===== config.mk =====
export PLATFORM = ihp-sg13g2
export DESIGN_NAME = legv8_control_unit
export DESIGN_NICKNAME = d
export VERILOG_FILES = /design/src/rtl/legv8_control_unit.sv
export SDC_FILE = /design/constraint.sdc
export NUM_CORES = 1
export LEC_CHECK = 0
export BUFFER_PORTS_ARGS = -buffer_cell sg13g2_buf_2
export CORE_UTILIZATION = 65
export CTS_CLUSTER_DIAMETER = 120
export DETAILED_ROUTE_END_ITERATION = 16
export PLACE_DENSITY = 0.95
export SYNTH_ARGS = -nofsm -noshare
export SYNTH_HDL_FRONTEND = slang
export SYNTH_SLANG_ARGS = --single-unit
export TNS_END_PERCENT = 50

===== constraint.sdc =====
create_clock -name clock -period 7.6 [get_ports clock]
set_input_delay 1.14 -clock clock [delete_from_list [all_inputs] [get_ports clock]]
set_output_delay 1.14 -clock clock [all_outputs]
set_load 0.005 [all_outputs]

===== src/rtl/legv8_control_unit.sv =====
`default_nettype none
// ============================================================================
//  Module      : legv8_control_unit
//  Description : Multi-cycle control sequencer for the LEGv8 datapath.
//                Fetches instructions over a req/ack handshake, decodes a
//                fixed subset (R-type ALU ops, ADDI/SUBI, LDUR/STUR, CBZ,
//                B.cond, B) and drives a 25-bit ControlWord plus a 64-bit
//                constant every cycle. Owns the PC and the {V,C,N,Z} flags.
//  Revision    : 1.0 - initial release
// ----------------------------------------------------------------------------
//  Ports
//    clock        in   1   system clock, rising edge
//    reset        in   1   asynchronous, active-low reset
//    instruction  in  32   instruction word from instruction memory
//    imem_ack     in   1   instruction valid, sampled only in FETCH
//    status       in   4   datapath ALU status {V,C,N,Z}
//    imem_req     out  1   fetch request
//    pc           out 64   current instruction address
//    ControlWord  out 25   {SA,SB,DA,RegWrite,FS,Bsel,MemWrite,EN_Mem,EN_ALU}
//    constant     out 64   extended immediate
//    flags        out  4   latched {V,C,N,Z}
//    halted       out  1   unsupported opcode seen
// ============================================================================
module legv8_control_unit #(
    parameter logic [63:0] RESET_PC = 64'h0
) (
    input  logic        clock,
    input  logic        reset,
    input  logic [31:0] instruction,
    input  logic        imem_ack,
    input  logic [3:0]  status,
    output logic        imem_req,
    output logic [63:0] pc,
    output logic [24:0] ControlWord,
    output logic [63:0] constant,
    output logic [3:0]  flags,
    output logic        halted
);

    typedef enum logic [2:0] {
        S_FETCH  = 3'd0,
        S_DECODE = 3'd1,
        S_EXEC   = 3'd2,
        S_MEM    = 3'd3,
        S_HALT   = 3'd4
    } state_t;

    localparam logic [10:0] C_OP_ADD   = 11'b10001011000;
    localparam logic [10:0] C_OP_SUB   = 11'b11001011000;
    localparam logic [10:0] C_OP_AND   = 11'b10001010000;
    localparam logic [10:0] C_OP_ORR   = 11'b10101010000;
    localparam logic [10:0] C_OP_ADDS  = 11'b10101011000;
    localparam logic [10:0] C_OP_SUBS  = 11'b11101011000;
    localparam logic [10:0] C_OP_LDUR  = 11'b11111000010;
    localparam logic [10:0] C_OP_STUR  = 11'b11111000000;
    localparam logic [9:0]  C_OP_ADDI  = 10'b1001000100;
    localparam logic [9:0]  C_OP_SUBI  = 10'b1101000100;
    localparam logic [7:0]  C_OP_CBZ   = 8'b10110100;
    localparam logic [7:0]  C_OP_BCOND = 8'b01010100;
    localparam logic [5:0]  C_OP_B     = 6'b000101;

    localparam logic [4:0]  C_FS_ADD   = 5'b01000;
    localparam logic [4:0]  C_FS_SUB   = 5'b01011;
    localparam logic [4:0]  C_FS_AND   = 5'b00000;
    localparam logic [4:0]  C_FS_ORR   = 5'b00100;

    state_t      r_state;
    state_t      w_next_state;
    logic [63:0] r_pc;
    logic [63:0] w_next_pc;
    logic [31:0] r_ir;
    logic [3:0]  r_flags;
    logic        w_flag_we;

    // ------------------------------------------------------------------
    // Instruction field extraction and classification
    // ------------------------------------------------------------------
    logic [10:0] w_op11;
    logic [9:0]  w_op10;
    logic [7:0]  w_op8;
    logic [5:0]  w_op6;
    logic [4:0]  w_rd;
    logic [4:0]  w_rn;
    logic [4:0]  w_rm;
    logic [63:0] w_i_imm;
    logic [63:0] w_d_imm;
    logic [63:0] w_cond_off;
    logic [63:0] w_b_off;
    logic        w_is_rtype;
    logic        w_is_itype;
    logic        w_is_ldur;
    logic        w_is_stur;
    logic        w_is_cbz;
    logic        w_is_bcond;
    logic        w_is_b;
    logic        w_is_setflags;
    logic        w_supported;
    logic        w_cond_taken;
    logic [4:0]  w_alu_fs;

    assign w_op11 = r_ir[31:21];
    assign w_op10 = r_ir[31:22];
    assign w_op8  = r_ir[31:24];
    assign w_op6  = r_ir[31:26];
    assign w_rd   = r_ir[4:0];
    assign w_rn   = r_ir[9:5];
    assign w_rm   = r_ir[20:16];

    assign w_i_imm    = {52'd0, r_ir[21:10]};
    assign w_d_imm    = {{55{r_ir[20]}}, r_ir[20:12]};
    // Branch offsets are word counts; shift left by two for byte addresses.
    assign w_cond_off = {{43{r_ir[23]}}, r_ir[23:5], 2'b00};
    assign w_b_off    = {{36{r_ir[25]}}, r_ir[25:0], 2'b00};

    assign w_is_rtype = (w_op11 == C_OP_ADD)  || (w_op11 == C_OP_SUB)  ||
                        (w_op11 == C_OP_AND)  || (w_op11 == C_OP_ORR)  ||
                        (w_op11 == C_OP_ADDS) || (w_op11 == C_OP_SUBS);
    assign w_is_itype = (w_op10 == C_OP_ADDI) || (w_op10 == C_OP_SUBI);
    assign w_is_ldur  = (w_op11 == C_OP_LDUR);
    assign w_is_stur  = (w_op11 == C_OP_STUR);
    assign w_is_cbz   = (w_op8  == C_OP_CBZ);
    assign w_is_bcond = (w_op8  == C_OP_BCOND);
    assign w_is_b     = (w_op6  == C_OP_B);

    assign w_is_setflags = (w_op11 == C_OP_ADDS) || (w_op11 == C_OP_SUBS);
    assign w_supported   = w_is_rtype || w_is_itype || w_is_ldur || w_is_stur ||
                           w_is_cbz   || w_is_bcond || w_is_b;

    // ALU function for the arithmetic/logic instruction groups
    always_comb begin
        w_alu_fs = C_FS_ADD;
        if (w_is_itype) begin
            w_alu_fs = (w_op10 == C_OP_SUBI) ? C_FS_SUB : C_FS_ADD;
        end else begin
            case (w_op11)
                C_OP_SUB, C_OP_SUBS: w_alu_fs = C_FS_SUB;
                C_OP_AND:            w_alu_fs = C_FS_AND;
                C_OP_ORR:            w_alu_fs = C_FS_ORR;
                default:             w_alu_fs = C_FS_ADD;
            endcase
        end
    end

    // Conditional-branch test against the latched flags {V,C,N,Z}
    always_comb begin
        case (r_ir[3:0])
            4'b0000: w_cond_taken = r_flags[0];
            4'b0001: w_cond_taken = ~r_flags[0];
            4'b1010: w_cond_taken = (r_flags[1] == r_flags[3]);
            4'b1011: w_cond_taken = (r_flags[1] != r_flags[3]);
            4'b1110: w_cond_taken = 1'b1;
            default: w_cond_taken = 1'b0;
        endcase
    end

    // ------------------------------------------------------------------
    // Next-state and Moore output decode
    // ------------------------------------------------------------------
    logic [4:0]  w_sa;
    logic [4:0]  w_sb;
    logic [4:0]  w_da;
    logic        w_regwrite;
    logic [4:0]  w_fs;
    logic        w_bsel;
    logic        w_memwrite;
    logic        w_en_mem;
    logic        w_en_alu;
    logic [63:0] w_constant;
    logic        w_req;
    logic [24:0] w_cw;

    always_comb begin
        w_next_state = r_state;
        w_next_pc    = r_pc;
        w_flag_we    = 1'b0;
        w_sa         = 5'd0;
        w_sb         = 5'd0;
        w_da         = 5'd0;
        w_regwrite   = 1'b0;
        w_fs         = 5'd0;
        w_bsel       = 1'b0;
        w_memwrite   = 1'b0;
        w_en_mem     = 1'b0;
        w_en_alu     = 1'b0;
        w_constant   = 64'd0;
        w_req        = 1'b0;

        case (r_state)
            S_FETCH: begin
                w_req = 1'b1;
                if (imem_ack) begin
                    w_next_state = S_DECODE;
                end
            end

            S_DECODE: begin
                w_next_state = w_supported ? S_EXEC : S_HALT;
            end

            S_EXEC: begin
                w_next_state = S_FETCH;
                w_next_pc    = r_pc + 64'd4;
                if (w_is_rtype || w_is_itype) begin
                    w_sa       = w_rn;
                    w_sb       = w_rm;
                    w_da       = w_rd;
                    w_regwrite = 1'b1;
                    w_en_alu   = 1'b1;
                    w_fs       = w_alu_fs;
                    w_bsel     = w_is_itype;
                    w_constant = w_is_itype ? w_i_imm : 64'd0;
                    w_flag_we  = w_is_setflags;
                end else if (w_is_ldur) begin
                    // Address phase only; the load writes back in MEM.
                    w_sa         = w_rn;
                    w_bsel       = 1'b1;
                    w_fs         = C_FS_ADD;
                    w_constant   = w_d_imm;
                    w_next_pc    = r_pc;
                    w_next_state = S_MEM;
                end else if (w_is_stur) begin
                    w_sa       = w_rn;
                    w_sb       = w_rd;
                    w_bsel     = 1'b1;
                    w_fs       = C_FS_ADD;
                    w_constant = w_d_imm;
                    w_memwrite = 1'b1;
                end else if (w_is_cbz) begin
                    // Rt + XZR through the ALU so Z reflects Rt == 0.
                    w_sa = 5'd31;
                    w_sb = w_rd;
                    w_fs = C_FS_ADD;
                    if (status[0]) begin
                        w_next_pc = r_pc + w_cond_off;
                    end
                end else if (w_is_bcond) begin
                    if (w_cond_taken) begin
                        w_next_pc = r_pc + w_cond_off;
                    end
                end else if (w_is_b) begin
                    w_next_pc = r_pc + w_b_off;
                end else begin
                    // Unreachable: DECODE filters unsupported opcodes.
                    w_next_pc    = r_pc;
                    w_next_state = S_HALT;
                end
            end

            S_MEM: begin
                w_sa         = w_rn;
                w_bsel       = 1'b1;
                w_fs         = C_FS_ADD;
                w_constant   = w_d_imm;
                w_da         = w_rd;
                w_regwrite   = 1'b1;
                w_en_mem     = 1'b1;
                w_next_pc    = r_pc + 64'd4;
                w_next_state = S_FETCH;
            end

            S_HALT: begin
                w_next_state = S_HALT;
            end

            default: begin
                w_next_state = S_FETCH;
            end
        endcase
    end

    assign w_cw = {w_sa, w_sb, w_da, w_regwrite, w_fs,
                   w_bsel, w_memwrite, w_en_mem, w_en_alu};

    // ------------------------------------------------------------------
    // State, PC, IR and flag registers
    // ------------------------------------------------------------------
    always_ff @(posedge clock or negedge reset) begin
        if (!reset) begin
            r_state <= S_FETCH;
            r_pc    <= RESET_PC;
            r_ir    <= 32'd0;
            r_flags <= 4'd0;
        end else begin
            r_state <= w_next_state;
            r_pc    <= w_next_pc;
            if ((r_state == S_FETCH) && imem_ack) begin
                r_ir <= instruction;
            end
            if (w_flag_we) begin
                r_flags <= status;
            end
        end
    end

    // Outputs are forced quiet while reset is held, independent of the clock.
    assign imem_req    = w_req & reset;
    assign ControlWord = reset ? w_cw : 25'd0;
    assign constant    = reset ? w_constant : 64'd0;
    assign pc          = r_pc;
    assign flags       = r_flags;
    assign halted      = (r_state == S_HALT);

endmodule
`default_nettype wire


==> flow_summary_export.csv, run 1 <==
group,metric,value,unit
drt,ant_nets,0,
sta,fin_crit_sh,0.495,
sta,drv_fanout,1,
floorplanning,rows,55,
clocking,clock_sinks,101,
global_routing,grt_max_degree,17,
final_layout,syn_to_final_growth,2.76,%
global_routing,grt_overflow,0,
floorplanning,taps,0,
worst_hold_path,hold_depth,1,
sta,fmaxAchievable,0.266,GHz
clocking,clk_path_buf_depth,2,
clocking,clkTransAtPathRegs,30,ps
floorplanning,placeableCoreArea,43900,um2
synth,synth_ff_type,"dfrbpq_1",
clocking,htreeDepth,4,
global_routing,grt_pass1_wl,135000,um
drt,vias_per_cell,8.02,
outcome,violations,"design-rule violations, max-fanout violations",
sta,slew_viol_final,0,
drt,vias,21040,
placed_design,port_buffers,194,
sta,min_period,3770,ps
global_routing,grt_pass1_vias,18713,
worst_hold_path,whs_endpoint,"pc[33]",
synth,ys_ff_latch,101,
clocking,hold_buffers,0,
drt,drtIter0Drc,3093,
floorplanning,start_util,0.663,
synth,avgSynthCellArea,11.4,um2
placed_design,hpwl,71300,um
placed_design,place.gp.congestion,0.681,
sta,hold_violations,0,
synth,synth_top_area_share,0.170,
critical_path,regToRegSetupSlack,4220,ps
floorplanning,design.portCount,198,
final_layout,nFillCells,2169,
synth,yosysTopAreaCell,"dfrbpq_1",
synth,synth_area_leaders,"dfrbpq_1 17%, o21ai_1 7.4%, buf_1 6.5%",
critical_path,start_kind,"input pin",
critical_path,rr_startpoint,"r_ir[5]",
drt,post-route-drc-count,1,
synth,yosysUniqueCellTypes,37,
critical_path,critPathKind,"in2out",
critical_path,crit_fanout,8,
clocking,insertion_delay,320,ps
final_layout,layout.cells.non_filler,2623,
worst_hold_path,holdCritStartpoint,"pc[33]",
flow_run,drv_cap,0,
drt,dr.pass1.iters,13,
clocking,numCtsBuffers,17,
pwr,peakVddDrop,0.00546,V
outcome,status,"finished, violations left",
sta,skew,14.9,ps
critical_path,cp_slowest_cell,"nor2_1",
sta,rsz0062_at_grt,"no",
clocking,cts-root-buf,"buf_8",
sta,fin_tns_setup,0,ps
critical_path,crit_path_frequent_cell,"nor2_1",
final_layout,layout.nets,2653,
floorplanning,dieArea,60900,um2
critical_path,critPathCaptureType,"primary output",
drt,avgRoutedWirePerCell,34.3,um
drt,wl,90000,um
sta,setup_violations,0,
critical_path,reg2reg_to,"pc[56]",
placed_design,dpl.cell_count,2595,
critical_path,crit_required,6460,ps
synth,netlist_area,29100,um2
synth,ys_seq_area_frac,0.170,
floorplanning,die_h,247,um
sta,slew_headroom,0.683,
critical_path,arrival,2630,ps
critical_path,reg2reg_depth,13,
sta,worst_slew_pin_slew,794,ps
pwr,p_leak,1060,nW
global_routing,antenna_found_initial,0,
floorplanning,die_w,247,um
critical_path,cp_cell_sequence,"buf_2 -> nand2_1 -> nor2_1 -> nand2_1 -> nor2_1 -> nor2_1 -> nand2b_1 -> a21o_1 -> buf_2",
worst_hold_path,hp-class,"reg2reg",
global_routing,track_usage,0.189,
clocking,postCtsSetupRepairBufs,0,
clocking,cts_tree,"done",
critical_path,critical_path.max_stage_delay,270,ps
final_layout,drive_gt1_frac,0.0892,
final_layout,antenna_cells,0,
pwr,power_density,41.0,nW/um2
synth,ys_warn_count,1,
clocking,cts_resized,0,
synth,synth_cells,2552,
==> cell usage after synthesis (4+ instances only) <==
master	count
and3_1	30
or4_1	9
buf_4	26
nor2_2	4
inv_1	95
and2_1	71
nand2_2	4
a221oi_1	75
nor2_1	212
and4_1	10
xnor2_1	120
a21oi_1	156
a21o_1	45
xor2_1	49
nor4_2	6
buf_1	262
nor3_1	101
or3_1	15
nor2b_1	35
nand3_1	129
nand2_1	232
mux2_1	96
nand2b_1	42
nand4_1	69
nor3_2	6
dfrbpq_1	101
nor4_1	44
a22oi_1	87
buf_8	15
nand3b_1	11
buf_2	109
o21ai_1	239
or2_1	42
==> kinds of logic after synthesis <==
family                 share of synthesized area
AND/OR/NAND/NOR                            0.328
AO/OA/AOI/OAI                              0.213
buffers and inverters                      0.144
XOR/XNOR                                  0.0842
flip-flops                                 0.170
multiplexers                              0.0598
other                                   0.000249
==> layout by cell type (no fill, tap or decap), drive strengths merged, types with 11 or more instances in the layout <==
master | netlist | final
nand2 | 236 | 236
nand4 | 69 | 69
mux2 | 96 | 96
and2 | 71 | 71
a21oi | 158 | 158
nor4 | 50 | 50
a221oi | 75 | 75
and3 | 30 | 30
nand3 | 129 | 129
inv | 96 | 107
buf | 413 | 471
xnor2 | 120 | 120
dfrbpq | 101 | 101
nor2b | 35 | 35
a21o | 45 | 45
nand3b | 11 | 11
o21ai | 239 | 239
xor2 | 49 | 49
a22oi | 87 | 87
nor2 | 216 | 216
or2 | 42 | 42
nand2b | 42 | 42
nor3 | 107 | 107
or3 | 15 | 15
==> area by class of cell <==
cell class              instances  area [um2]  area share
clock buffers                  17         749      0.0250
clock inverters                11        59.9     0.00200
inverters                      96         524      0.0175
multi-input cells            1941       20000       0.668
flip-flops and latches        101        4950       0.165
tie cells                       3        21.8    0.000727
repair buffers                454        3650       0.122
==> worst max-delay path, delay by kind of cell <==
kind | cells | cell delay, ps
compound gates | 1 | 160
buf+inv | 2 | 180
simple gates | 6 | 1130
==> how the worst max path moves through the flow <==
stage,depth (start not counted),start,slack (ps),endpoint
final,9,reset,3830,ControlWord[20]
after global routing,9,reset,3740,ControlWord[24]
after floorplan,4,reset,3700,constant[11]
after global placement,9,reset,4010,ControlWord[20]
after detailed placement,9,reset,3880,ControlWord[24]
after CTS,9,reset,3870,ControlWord[24]
==> report_power, final <==
| group | internal [mW] | total, mW | switching [mW] |
|---|---|---|---|
| Sequential | 0.684 | 0.685 | 0.00102 |
| Clock | 0.320 | 0.512 | 0.191 |
| Combinational | 0.0116 | 0.0317 | 0.0197 |
| Total | 1.02 | 1.23 | 0.212 |
==> sequential cells by signal, summed over array words and instances (netlist names) <==
register  count
r_state       3
pc           62
r_ir         32
flags         4
==> per-stage QoR <==
step / cell area [um2] / total power, mW / hold WS (ps) / util / setup WS (ps)
global route: 29900 / 1.25 / 325 / 0.682 / 3740
detailed placement: 29100 / 0.722 / 287 / 0.663 / 3880
finish: 29900 / 1.23 / 289 / 0.682 / 3830
floorplan: 29100 / 0.702 / 288 / - / 3700
CTS: 29900 / 1.23 / 297 / 0.682 / 3870
global placement: 29100 / 0.720 / 286 / 0.663 / 4010
==> metal layers <==
| metal | up-vias | GRT usage | routed length (um) | share of wire |
|---|---|---|---|---|
| Metal1 | 8956 | - | - | - |
| Metal5 | - | 0.00436 | 2330 | 0.026 |
| Metal4 | 296 | 0.0443 | 16300 | 0.18 |
| Metal2 | 9247 | 0.437 | 33400 | 0.37 |
| Metal3 | 2541 | 0.291 | 38000 | 0.42 |
No activity file was read; power rests on OpenSTA's default activity.
==> run 2, diff against run 1 <==
CORE_UTILIZATION = 63   (was 65)
PLACE_DENSITY = 0.94   (was 0.95)
clock period = 3.57 ns   (was 7.6 ns; I/O delays follow)
==> run 2 against run 1 <==
Net effect: the flow finishes with violations (max-fanout violations); global-route usage is 0.45 points lower; first-iteration DRC count grew 4.2%; via count is 0.72% lower; sequential share of layout area is essentially flat; core utilization shrank 2.1 points; worst setup slack worse by 3500 ps; register-to-register slack lost 3900 ps; hold slack improved by 27 ps; cell count increased by 0.38%; critical endpoint is now pc[61]; largest power group unchanged; highest routed layer unchanged.
==> flow_summary_export.csv, run 2 (synthesized netlist as in run 1, its figures left out) <==
group,metric,value,unit
outcome,status,"finished, violations left",
outcome,violations,"max-fanout violations",
critical_path,arrival,3460,ps
drt,vias_per_cell,7.93,
final_layout,nFillCells,2272,
critical_path,crit_path_frequent_cell,"nor4_2",
floorplanning,rows,56,
final_layout,drive_gt1_frac,0.0896,
floorplanning,start_util,0.641,
final_layout,layout.cells.non_filler,2633,
floorplanning,design.portCount,198,
critical_path,crit_family,"simple AND/OR/NAND/NOR gates",
critical_path,critPathCaptureType,"flop",
placed_design,hpwl,72100,um
pwr,power_density,87.2,nW/um2
final_layout,layout.nets,2663,
sta,fin_tns_setup,0,ps
global_routing,grt_max_degree,17,
drt,wl,90300,um
sta,slew_headroom,0.735,
global_routing,track_usage,0.185,
global_routing,antenna_found_initial,0,
clocking,postCtsSetupRepairBufs,0,
worst_hold_path,hold_depth,2,
critical_path,cp_cell_sequence,"buf_1 -> buf_1 -> xnor2_1 -> nor4_2 -> nand4_1 -> nor4_2 -> nor4_1 -> nor4_2 -> o21ai_1 -> mux2_1 -> mux2_1 -> xnor2_1 -> nand2_1 -> a21o_1",
clocking,clock_sinks,101,
pwr,peakVddDrop,0.00320,V
clocking,clkTransAtPathRegs,30,ps
placed_design,port_buffers,194,
drt,vias,20888,
clocking,insertion_delay,310,ps
critical_path,reg2reg_to,"pc[61]",
clocking,cts_tree,"done",
critical_path,critical_path.max_stage_delay,470,ps
critical_path,start_kind,"flop",
placed_design,dpl.cell_count,2605,
critical_path,reg2reg_depth,14,
sta,rsz0062_at_grt,"no",
final_layout,largest_register_ffs,62,
floorplanning,dieArea,62500,um2
placed_design,postPlaceCellArea,29200,um2
global_routing,grt_overflow,0,
final_layout,final_cell_area,30000,um2
clocking,htreeDepth,4,
sta,worst_slew_pin_slew,665,ps
placed_design,place.gp.congestion,0.696,
global_routing,grt_pass1_wl,135000,um
critical_path,critical_path_buf_inv_count,2,
drt,ant_nets,0,
drt,drtIter0Drc,3224,
critical_path,critPathKind,"reg2reg",
final_layout,layout_common_cells,"268 x buf_1, 239 x o21ai_1, 232 x nand2_1",
sta,fmaxAchievable,0.306,GHz
final_layout,regArea,4950,um2
drt,dr.pass1.iters,5,
critical_path,regToRegSetupSlack,300,ps
clocking,numCtsBuffers,17,
sta,slew_viol_final,0,
sta,min_period,3270,ps
sta,drv_fanout,1,
sta,skew,15.1,ps
global_routing,grt_pass1_vias,18625,
worst_hold_path,holdCritStartpoint,"flags[0]",
floorplanning,die_w,250,um
drt,avgRoutedWirePerCell,34.3,um
final_layout,antenna_cells,0,
final_layout,layout_commonest_cell,"buf_1",
floorplanning,placeableCoreArea,45400,um2
clocking,cts-root-buf,"buf_8",
sta,setup_violations,0,
worst_hold_path,hp-class,"reg2reg",
floorplanning,taps,0,
critical_path,rr_startpoint,"pc[16]",
worst_hold_path,whs_endpoint,"flags[0]",
drt,post-route-drc-count,0,
floorplanning,die_h,250,um
clocking,hold_buffers,0,
final_layout,syn_to_final_growth,3.02,%
final_layout,multiInputGateArea,20000,um2
clocking,clk_path_buf_depth,2,
clocking,cts_resized,0,
critical_path,crit_fanout,8,
flow_run,drv_cap,0,
critical_path,cp_slowest_cell,"nor4_2",
critical_path,crit_required,3760,ps
sta,hold_violations,0,
pwr,p_leak,1140,nW
sta,fin_crit_sh,0.916,
==> run 2: cell count changes in the layout (fill, tap and decap cells not counted), sizes merged <==
cell  change
buf      +10
==> run 2: metrics by stage <==
step	worst slack, ps	hold slack (ps)	util	total power, mW
detailed placement	519	305	0.643	1.54
global placement	758	288	0.643	1.53
finish	300	316	0.661	2.62
global route	207	342	0.661	2.67
CTS	469	313	0.661	2.61
floorplan	767	288	-	1.49
==> run 2: tightest hold or removal path: cells and delay by family, from the launching register on <==
| family | cells | cell delay [ps] |
|---|---|---|
| DFF | 1 | 200 |
| and+or+nand+nor | 1 | 50 |
| AOI/OAI and AO/OA | 1 | 40 |
==> run 2: worst max-delay path by stage <==
| stage | to | from | slack [ps] | cells past startpoint |
|---|---|---|---|---|
| 2_1_floorplan | constant[11] | r_ir[25] | 770 | 8 |
| 3_3_place_gp | pc[49] | pc[16] | 760 | 14 |
| 3_5_place_dp | pc[52] | r_ir[4] | 520 | 12 |
| 4_1_cts | pc[52] | r_ir[4] | 470 | 12 |
| 5_1_grt | pc[52] | r_ir[4] | 210 | 12 |
| 6_report | pc[61] | pc[16] | 300 | 14 |
==> run 2: cell type report <==
class                   count  area share
inverters                  96      0.0175
flip-flops and latches    101       0.165
multi-input cells        1941       0.666
clock buffers              17      0.0250
tie cells                   3    0.000726
clock inverters            11     0.00200
repair buffers            464       0.124
==> run 2: routing by layer <==
metal | track usage | wire length [um]
Metal4 | 0.0439 | 16300
Metal5 | 0.00430 | 2280
Metal2 | 0.420 | 33600
Metal3 | 0.288 | 38100
==> run 2: report_power, final <==
group | internal (mW) | switching (mW) | total, mW
Combinational | 0.0247 | 0.0421 | 0.0670
Sequential | 1.46 | 0.00200 | 1.46
Clock | 0.682 | 0.411 | 1.09
